--- config.mk ---
export PLATFORM = asap7
export DESIGN_NAME = rule_match_unit
export DESIGN_NICKNAME = d
export VERILOG_FILES = /design/src/rtl/rule_match_unit.sv
export SDC_FILE = /design/constraint.sdc
export NUM_CORES = 1
export LEC_CHECK = 0
export BUFFER_PORTS_ARGS = -buffer_cell BUFx2_ASAP7_75t_R
export CAP_MARGIN = 5
export CELL_PAD_IN_SITES_DETAIL_PLACEMENT = 2
export CELL_PAD_IN_SITES_GLOBAL_PLACEMENT = 2
export CORE_MARGIN = 2
export CORE_UTILIZATION = 25
export CORNER = TC
export DETAILED_ROUTE_END_ITERATION = 12
export HOLD_SLACK_MARGIN = 10.0
export PLACE_DENSITY_LB_ADDON = 0.1
export SLEW_MARGIN = 25
export SYNTH_ARGS = -nofsm -noshare
export SYNTH_HDL_FRONTEND = slang
export SYNTH_SLANG_ARGS = --single-unit
--- constraint.sdc ---
# times in ps, capacitances in fF
create_clock -name clk -period 530 [get_ports clk]
set_clock_uncertainty 15 [all_clocks]
set_input_delay 79.5 -clock clk [delete_from_list [all_inputs] [get_ports clk]]
set_output_delay 79.5 -clock clk [all_outputs]
set_load 5 [all_outputs]
--- src/rtl/rule_match_unit.sv ---
// Five-tuple range comparator: one packet header against one rule box, combinational and registered results.
// Optional feature macro: RULE_MATCH_HIT_COUNT_EN adds clear_count input and a saturating hit_count output.
module rule_match_unit #(
  parameter int IP_W    = 32,
  parameter int PORT_W  = 16,
  parameter int PROTO_W = 8
) (
  input  logic               clk,
  input  logic               reset,
`ifdef RULE_MATCH_HIT_COUNT_EN
  input  logic               clear_count,
  output logic [31:0]        hit_count,
`endif
  input  logic               in_valid,
  input  logic [IP_W-1:0]    rule_start_src_ip,
  input  logic [IP_W-1:0]    rule_start_dst_ip,
  input  logic [PORT_W-1:0]  rule_start_src_port,
  input  logic [PORT_W-1:0]  rule_start_dst_port,
  input  logic [PROTO_W-1:0] rule_start_protocol,
  input  logic [IP_W:0]      rule_last_src_ip,
  input  logic [IP_W:0]      rule_last_dst_ip,
  input  logic [PORT_W:0]    rule_last_src_port,
  input  logic [PORT_W:0]    rule_last_dst_port,
  input  logic [PROTO_W:0]   rule_last_protocol,
  input  logic [IP_W-1:0]    pkt_src_ip,
  input  logic [IP_W-1:0]    pkt_dst_ip,
  input  logic [PORT_W-1:0]  pkt_src_port,
  input  logic [PORT_W-1:0]  pkt_dst_port,
  input  logic [PROTO_W-1:0] pkt_protocol,
  output logic               matched_comb,
  output logic [4:0]         field_match,
  output logic               matched,
  output logic               out_valid
);

  // The upper bound is one bit wider so 2^W can express "up to and including the field maximum".
  assign field_match[0] = (pkt_src_ip   >= rule_start_src_ip)   && ({1'b0, pkt_src_ip}   < rule_last_src_ip);
  assign field_match[1] = (pkt_dst_ip   >= rule_start_dst_ip)   && ({1'b0, pkt_dst_ip}   < rule_last_dst_ip);
  assign field_match[2] = (pkt_src_port >= rule_start_src_port) && ({1'b0, pkt_src_port} < rule_last_src_port);
  assign field_match[3] = (pkt_dst_port >= rule_start_dst_port) && ({1'b0, pkt_dst_port} < rule_last_dst_port);
  assign field_match[4] = (pkt_protocol >= rule_start_protocol) && ({1'b0, pkt_protocol} < rule_last_protocol);

  assign matched_comb = &field_match;

  // NOTE: sequential state uses non-blocking assignments so every flop samples pre-edge values.
  always_ff @(posedge clk) begin
    if (reset) begin
      out_valid <= 1'b0;
      matched   <= 1'b0;
    end else begin
      out_valid <= in_valid;
      matched   <= in_valid & matched_comb;
    end
  end

`ifdef RULE_MATCH_HIT_COUNT_EN
  // Saturating counter; clear wins over a same-cycle hit.
  always_ff @(posedge clk) begin
    if (reset || clear_count) begin
      hit_count <= '0;
    end else if (in_valid && matched_comb && (hit_count != 32'hFFFF_FFFF)) begin
      hit_count <= hit_count + 32'd1;
    end
  end
`endif

endmodule

* Word-level counts from Yosys, hierarchy flattened
Cells that the tools add are included.
Storage, ports and cells: register bits after elaboration 2, input port bits 320, output and inout bits 8
Cells by class: order comparisons 10, bitwise gates (word level) 1, reduce and logical (&&, ||, !) cells 6
Operators with widths (number):
- 32-bit by 33-bit < comparator with 1-bit output | 2
- 32-bit >= comparator | 2
- 16-bit by 17-bit < comparator with 1-bit output | 2
- 16-bit >= comparator | 2
- 8-bit by 9-bit < comparator with 1-bit output | 1
- 8-bit >= comparator | 1
- 1-bit logical AND | 5
- 5-bit AND reduction | 1
- 1-bit bitwise AND | 1

* Depth between registers and ports, before layout
Gate-level depths: netlist of the first run.
depth in word-level cells 4, gate-level depth with buffers 8, mapped depth without buffers 8

* Least setup slack after synthesis of the first run
OpenSTA, ideal clock, no wires.
kind in2out, start point input rule_last_src_ip[30], end point output matched_comb, arrival 358.7 ps, data required time 435.5 ps, path slack 76.8 ps, cell stages on the path 8, path buffers 0, cell sequence XOR2x2 OR4x1 OR4x1 OR4x1 OA221x2 OA211x2 OA211x2 AND4x1
Between the ends: longest elaborated chain between the ends 3
Ends and longest elaborated chain:
- start: declaration | line 20 | input logic [IP_W:0] rule_last_src_ip,
- 32-bit by 33-bit < comparator with 1-bit output | line 37 | assign field_match[0] = (pkt_src_ip >= rule_start_src_ip) && ({1'b0, pkt_src_ip} < rule_last_src_ip);
- 1-bit logical AND | line 37
- 5-bit AND reduction | line 43 | assign matched_comb = &field_match;
- end: declaration | line 30 | output logic matched_comb,
Every way passes these cells.

* Worst setup path in the final report of the first run
start point input pkt_src_ip[13], end point output matched_comb
Between the ends: longest elaborated chain between the ends 3
Ends and longest elaborated chain:
- start: declaration | line 25 | input logic [IP_W-1:0] pkt_src_ip,
- 32-bit by 33-bit < comparator with 1-bit output or 32-bit >= comparator (tied branches) | line 37
- 1-bit logical AND (*) | line 37
- 5-bit AND reduction (*) | line 43
Every way passes the cells marked *; elsewhere a longest branch is shown, timed or not.

==> flow_summary.json, run 1 <==
{
  "maxSlewHeadroom": 0.834,
  "gp_congestion": 0.527,
  "drive_gt1_frac": 0.594,
  "track_usage": 0.0754,
  "grt_pass1_wl_mm": 4.18,
  "gr-total-overflow": 0,
  "powerDensity_nw_per_um2": 2080,
  "tightest_slew_ps": 53.1,
  "instances_no_fill": 1132,
  "cap_violations": 0,
  "synth_top_cell_by_area": "XNOR2x2",
  "timing.final.crit_share": 0.965,
  "hold_viol": 0,
  "vias": 7523,
  "n_antenna_cell": 0,
  "cts_root_buf": "BUFx4",
  "yosysSeqAreaShare": 0.00830,
  "dp_hpwl_mm": 2.67,
  "synthesis.nets": 1000,
  "p_leak_uw": 0.0734,
  "ys.warnings.count": 1,
  "worstSetupStartpoint": "pkt_src_ip[13]",
  "viasPerCell": 6.65,
  "layout_commonest_cell": "BUFx2",
  "tns_ps": 0,
  "cts_hold_buf": 0,
  "start_util": 0.256,
  "hold_path.class": "in2reg",
  "fin_nets": 1332,
  "yosys.area_share.simple": 0.168,
  "status": "completed",
  "crit_arrival_ps": 417,
  "h-tree-depth": 1,
  "worstSetupPathType": "in2out",
  "worstPathRequired_ps": 436,
  "timing.final.crit_period_ps": 511,
  "final_core_util": 0.357,
  "cts_setup_buffers": 0,
  "yosysUniqueCellTypes": 34,
  "port-buffer-count": 327,
  "setup.worst_path.end": "matched_comb",
  "synth_cells": 680,
  "fmax_mhz": 1960,
  "syn_area_um2": 70.3,
  "path_max_fanout": 4,
  "synthXorXnorAreaFrac": 0.233,
  "fillerInstances": 1910,
  "die_w_um": 20.8,
  "clk_pin_slew_ps": 9,
  "drt-pass1-iter-count": 2,
  "power_uw": 204,
  "grt_max_degree": 8,
  "dieArea_um2": 431,
  "synth_compound_area_frac": 0.385,
  "grt_pass1_vias": 7707,
  "cts.sinks": 2,
  "ys_seq_elements": 2,
  "setup_viol": 0,
  "wl_per_cell_um": 2.48,
  "area_delta_synth_final_pct": 39.4,
  "irDropWorstVdd_mv": 0.760,
  "placementRows": 61,
  "synth_comb_area_leader": "compound AO/OA/AOI/OAI gates",
  "remaining_drc_errors": 0,
  "wl_mm": 2.81,
  "clockBufferDepth": 2,
  "synth_top_area_frac": 0.139,
  "die_y_um": 20.8,
  "ios": 328,
  "ys_top_cells_by_area": "XNOR2x2, INVx1, XOR2x2, MAJx2, OA211x2",
  "rsz0062_at_grt": "no",
  "final_cell_mix": "BUFx2, INVx1, XNOR2x2",
  "cts_buffers": 3,
  "start_kind": "primary input",
  "synth_fa_ha_area_frac": 0.0896,
  "drtIter0Drc": 144,
  "final_max_slew_viol_count": 0,
  "dp_cells": 1129,
  "tritoncts": "done",
  "drt.antenna.violating_nets": 0,
  "avgSynthCellArea_um2": 0.103,
  "cts_resized": 0,
  "core-area_um2": 275,
  "crit_path_end_kind": "primary output"
}
==> layout make-up <==
cell class / count / area (µm²) / share of cell area
clock buffers: 3 / 0.306 / 0.00312
flip-flops and latches: 2 / 0.583 / 0.00595
well taps: 122 / 3.56 / 0.0363
repair buffers: 327 / 23.8 / 0.243
inverters: 186 / 8.14 / 0.0830
multi-input cells: 492 / 61.6 / 0.628
==> power by group <==
part	switching (µW)	internal, µW	total [µW]
Sequential	0.0319	4.61	4.64
Combinational	78.3	109	187
Clock	2.53	10.0	12.5
Total	80.8	123	204
==> flip-flops by register name (all words and copies together), names as in the netlist <==
name and flops:
out_valid 1, matched 1
==> routing by layer <==
metal	routed length, µm	vias to the layer above	GRT usage	share of wire
M1	-	3059	-	-
M2	990	3800	0.148	0.35
M3	966	441	0.115	0.34
M4	414	217	0.0533	0.15
M5	441	6	0.0654	0.16
M6	0	0	0	0
M7	0	-	0	0
==> cell usage after synthesis (all sizes together) <==
cell type	instances
AND5	2
OR3	9
OR5	2
OA221	2
OAI21	5
AND2	19
OA222	4
OA22	13
AO211	2
AOI22	20
AOI221	2
AO22	22
DFFHQN	2
XNOR2	61
OA31	1
AO222	2
OA33	1
OA21	20
AND4	21
OR4	15
AOI21	6
AOI211	1
AND3	6
NOR2	18
OR2	12
NAND2	24
MAJ	48
OAI22	13
XOR2	41
INV	186
AO221	20
OA211	45
AO21	35
==> how the worst min path moves through the flow <==
| stage | slack, ps | start | depth (start not counted) | endpoint |
|---|---|---|---|---|
| 2_1_floorplan | 73 | in_valid | 1 | out_valid$_SDFF_PP0_ |
| 3_3_place_gp | 92 | in_valid | 2 | out_valid$_SDFF_PP0_ |
| 3_5_place_dp | 92 | in_valid | 2 | out_valid$_SDFF_PP0_ |
| 4_1_cts | 46 | in_valid | 2 | out_valid$_SDFF_PP0_ |
| 5_1_grt | 47 | in_valid | 2 | out_valid$_SDFF_PP0_ |
| 6_report | 47 | in_valid | 2 | out_valid$_SDFF_PP0_ |
==> critical path: stages <==
cell and delay (ps):
BUFx2 23, XOR2x1 27, OR4x1 43, OR4x1 44, OR4x1 43, OA221x2 27, OA211x2 38, OA211x2 41
AND4x1 19, BUFx2 27
==> cells by family (layout without fill, tap and decap cells) <==
logic type               count (synthesis)  in the layout
XOR/XNOR                               102            102
AND/OR/NAND/NOR                        128            128
buffers and inverters                  186            516
adder cells (fa/ha/maj)                 48             48
AO/OA/AOI/OAI                          214            214
flip-flops                               2              2
==> through the flow <==
stage               cell area (µm²)  hold slack, ps  setup slack, ps
global placement               97.7            92.3             17.9
global route                   98.0            47.5             9.41
finish                         98.0            46.9             18.8
detailed placement             97.7            91.5             16.7
CTS                            98.0            45.6             16.4
floorplan                      70.3            72.6             76.8
No activity file was read; power rests on OpenSTA's default activity.
==> run 2: changes to the inputs <==
BUFFER_PORTS_ARGS = not set   (was -buffer_cell BUFx2_ASAP7_75t_R)
CORE_ASPECT_RATIO = 1.25   (was not set)
CORE_UTILIZATION = 35   (was 25)
DONT_BUFFER_PORTS = 1   (was not set)
==> run 2 against run 1 <==
Combinational power shrank 33%; largest power group unchanged; via count shrank 17%; critical endpoint unchanged; final area shrank 24%; maximum frequency grew 8.2%; flip-flop and latch count is the same; global-route usage grew 1.3 points; hold slack lost 18 ps; cell count shrank 29%.
==> flow_summary.json, run 2 (synthesis results as in run 1) <==
{
  "gp_congestion": 0.591,
  "multi_input_area_um2": 61.6,
  "critical_path.max_stage_delay_ps": 45,
  "placementRows": 58,
  "tns_ps": 0,
  "crit_top_cell": "OR4x1",
  "area_delta_synth_final_pct": 5.37,
  "final_max_slew_viol_count": 0,
  "layout_commonest_cell": "INVx1",
  "cts.sinks": 2,
  "worstPathRequired_ps": 436,
  "fillerInstances": 1338,
  "ios": 328,
  "dieArea_um2": 331,
  "n_antenna_cell": 0,
  "setup_viol": 0,
  "drt.antenna.violating_nets": 0,
  "crit_buf_inv": 0,
  "wl_m3_mm": 1.01,
  "dp_cells": 797,
  "ff_latch_area_um2": 0.583,
  "tritoncts": "done",
  "die_y_um": 19.8,
  "cap_violations": 0,
  "remaining_drc_errors": 0,
  "hold_path.class": "in2reg",
  "reg_top3": "matched (1), out_valid (1)",
  "path_max_fanout": 3,
  "drt-m2-wl_um": 600,
  "cts_hold_buf": 0,
  "instances_no_fill": 800,
  "cp_cell_sequence": "XOR2x2 -> OR4x1 -> OR4x1 -> OR4x1 -> OA221x2 -> OA211x2 -> OA211x2 -> AND4x1",
  "final_cell_mix": "INVx1, XNOR2x2, MAJx2",
  "viasPerCell": 7.79,
  "wl_mm": 2.61,
  "tightest_slew_ps": 67.4,
  "place_area_um2": 73.8,
  "drtIter0Drc": 80,
  "rsz0062_at_grt": "no",
  "crit_arrival_ps": 378,
  "vias": 6235,
  "min_path_cells": 1,
  "cp_top_family": "simple AND/OR/NAND/NOR gates",
  "core-area_um2": 197,
  "cts_root_buf": "BUFx4",
  "post-place-ws_ps": 57.3,
  "clk_pin_slew_ps": 9,
  "die_w_um": 16.7,
  "gr-total-overflow": 0,
  "status": "completed",
  "drt-pass1-iter-count": 4,
  "hold_viol": 0,
  "wl_per_cell_um": 3.26,
  "dr_wl_m4_um": 549,
  "layout_setup_ws_ps": 57.4,
  "track_usage": 0.0889,
  "grt_pass1_vias": 6725,
  "finalInstanceArea_um2": 74.1,
  "crit_path_end_kind": "primary output",
  "maxSlewHeadroom": 0.789,
  "cts_buffers": 3,
  "timing.final.crit_period_ps": 473,
  "start_util": 0.357,
  "fmax_mhz": 2120,
  "start_kind": "primary input",
  "fin_nets": 1006,
  "grt_max_degree": 8,
  "cts_resized": 0,
  "h-tree-depth": 1,
  "clockBufferDepth": 2,
  "dp_hpwl_mm": 2.49,
  "fin_hold_ws_ps": 28.4,
  "grt_pass1_wl_mm": 3.65,
  "timing.final.crit_share": 0.892,
  "port-buffer-count": 0,
  "drive_gt1_frac": 0.401,
  "cp.depth": 8,
  "cts_setup_buffers": 0,
  "cp_slowest_cell": "OR4x1",
  "p_leak_uw": 0.0510,
  "irDropWorstVdd_mv": 0.369,
  "powerDensity_nw_per_um2": 1930,
  "worstSetupPathType": "in2out"
}
-- run 2: cell types whose count changed in the layout (fill, tap and decap cells not counted) --
cell   change
BUFx2    -327
BUFx3      +1
-- run 2: report_power, final --
| part | internal (µW) | total (µW) | switching (µW) |
|---|---|---|---|
| Clock | 10.0 | 12.6 | 2.56 |
| Combinational | 78.1 | 126 | 47.9 |
| Sequential | 4.61 | 4.64 | 0.0318 |
-- run 2: worst paths after layout --
path / from / end
worst max-delay path: rule_last_src_ip[16] / matched_comb
worst min-delay path: in_valid / out_valid$_SDFF_PP0_
-- run 2: stage by stage --
stage / total power, µW / utilization
2_1_floorplan: 121 / -
3_3_place_gp: 129 / 0.374
3_5_place_dp: 131 / 0.374
4_1_cts: 144 / 0.376
5_1_grt: 150 / 0.376
6_report: 143 / 0.376
-- run 2: final cells by class --
cell class	count	share of cell area
inverters	186	0.110
clock buffers	3	0.00413
flip-flops and latches	2	0.00787
well taps	116	0.0457
repair buffers	1	0.00118
multi-input cells	492	0.831
-- run 2: layer usage --
layer / share of wire / up-vias / track usage
M1: - / 2407 / -
M6: 0 / 0 / 0
M5: 0.17 / 2 / 0.0784
M7: 0 / - / 0
M2: 0.23 / 3058 / 0.107
M3: 0.39 / 559 / 0.163
M4: 0.21 / 209 / 0.102
==> run 3: changes to the inputs <==
PLACE_DENSITY = 0.81   (was not set)
PLACE_DENSITY_LB_ADDON = not set   (was 0.1)
==> run 3 against run 2 <==
Critical path depth unchanged; combinational power about the same; clock power about the same; power increased by 0.18%; utilization unchanged; sequential share of layout area unchanged; non-clock buffer count unchanged; die area unchanged; routed wire length increased by 0.84%; final area unchanged; largest cell class unchanged.
==> flow_summary.json, run 3 (synthesis results as in run 1) <==
{
  "status": "completed",
  "n_antenna_cell": 0,
  "fmax_mhz": 2110,
  "grt_pass1_wl_mm": 3.71,
  "wl_mm": 2.63,
  "p_seq_frac": 0.032,
  "viasPerCell": 7.91,
  "p_leak_uw": 0.0510,
  "drt-pass1-iter-count": 4,
  "cts_hold_buf": 0,
  "fillerInstances": 1284,
  "reg_top3": "matched (1), out_valid (1)",
  "fin_nets": 1006,
  "power_frac_comb": 0.881,
  "tritoncts": "done",
  "cts.sinks": 2,
  "grt_pass1_vias": 6743,
  "clockBufferDepth": 2,
  "ff_latch_area_um2": 0.583,
  "placementRows": 58,
  "die_w_um": 16.7,
  "worstPathRequired_ps": 436,
  "timing.final.crit_share": 0.896,
  "worstSetupPathType": "in2out",
  "core-area_um2": 197,
  "clk_pin_slew_ps": 9,
  "hold_viol": 0,
  "drt.antenna.violating_nets": 0,
  "port-buffer-count": 0,
  "p_sw_uw": 50.7,
  "crit_path_end_kind": "primary output",
  "p_int_uw": 92.7,
  "path_max_fanout": 3,
  "track_usage": 0.0893,
  "hold_path.class": "in2reg",
  "multi_input_area_um2": 61.6,
  "cts_buffers": 3,
  "timing.final.crit_period_ps": 475,
  "remaining_drc_errors": 0,
  "dieArea_um2": 331,
  "tightest_slew_ps": 71.2,
  "cap_violations": 0,
  "clockPowerShare": 0.087,
  "cts_root_buf": "BUFx4",
  "wl_per_cell_um": 3.29,
  "rsz0062_at_grt": "no",
  "dp_hpwl_mm": 2.52,
  "drive_gt1_frac": 0.401,
  "power_uw": 143,
  "ios": 328,
  "cts_setup_buffers": 0,
  "fin_hold_ws_ps": 28.0,
  "grt_max_degree": 8,
  "start_kind": "primary input",
  "irDropWorstVdd_mv": 0.540,
  "dp_cells": 797,
  "gr-total-overflow": 0,
  "start_util": 0.357,
  "instances_no_fill": 800,
  "setup_viol": 0,
  "layout_commonest_cell": "INVx1",
  "final_max_slew_viol_count": 0,
  "maxSlewHeadroom": 0.777,
  "tns_ps": 0,
  "powerDensity_nw_per_um2": 1940,
  "swShare": 0.353,
  "h-tree-depth": 1,
  "die_y_um": 19.8,
  "final_cell_mix": "INVx1, XNOR2x2, MAJx2",
  "vias": 6325,
  "cts_resized": 0,
  "crit_arrival_ps": 380,
  "gp_congestion": 0.595,
  "drtIter0Drc": 79,
  "area_delta_synth_final_pct": 5.37
}
[run 3: cell counts in the layout (fill, tap and decap cells not counted)]
No cell type changed its count.
[run 3: layer usage]
layer / wire, µm / vias up / track usage
M1: - / 2409 / -
M2: 599 / 3154 / 0.107
M3: 1130 / 570 / 0.182
M4: 552 / 186 / 0.0970
M5: 349 / 6 / 0.0582
M6: 0 / 0 / 0
M7: 0 / - / 0
[run 3: final cells by class]
type,instances,share of cell area
inverters,186,0.110
repair buffers,1,0.00118
well taps,116,0.0457
multi-input cells,492,0.831
clock buffers,3,0.00413
flip-flops and latches,2,0.00787
[run 3: critical path, cell delays in order]
cell     delay [ps]
XOR2x2           24
OR4x1            42
OR4x1            44
OR4x1            44
OA221x2          27
OA211x2          38
OA211x2          42
AND4x1           37
[run 3: worst paths after layout]
check  cells after the start  slack [ps]                 start              endpoint
max                        8          55  rule_last_src_ip[16]          matched_comb
min                        1          28              in_valid  out_valid$_SDFF_PP0_
[run 3: power groups by stage]
stage               Clock [µW]  Sequential (µW)  Combinational (µW)
finish                    12.5             4.64                 126
detailed placement           0             4.74                 127
global placement             0             4.73                 124
floorplan                    0             4.73                 116
CTS                       12.5             4.65                 127
global route              12.9             4.65                 132
[run 3: through the flow]
| stage | setup WS, ps | cell area (µm²) | utilization |
|---|---|---|---|
| 2_1_floorplan | 76.8 | 70.3 | - |
| 3_3_place_gp | 55.9 | 73.8 | 0.374 |
| 3_5_place_dp | 54.5 | 73.8 | 0.374 |
| 4_1_cts | 54.2 | 74.1 | 0.376 |
| 5_1_grt | 48.6 | 74.1 | 0.376 |
| 6_report | 55.1 | 74.1 | 0.376 |
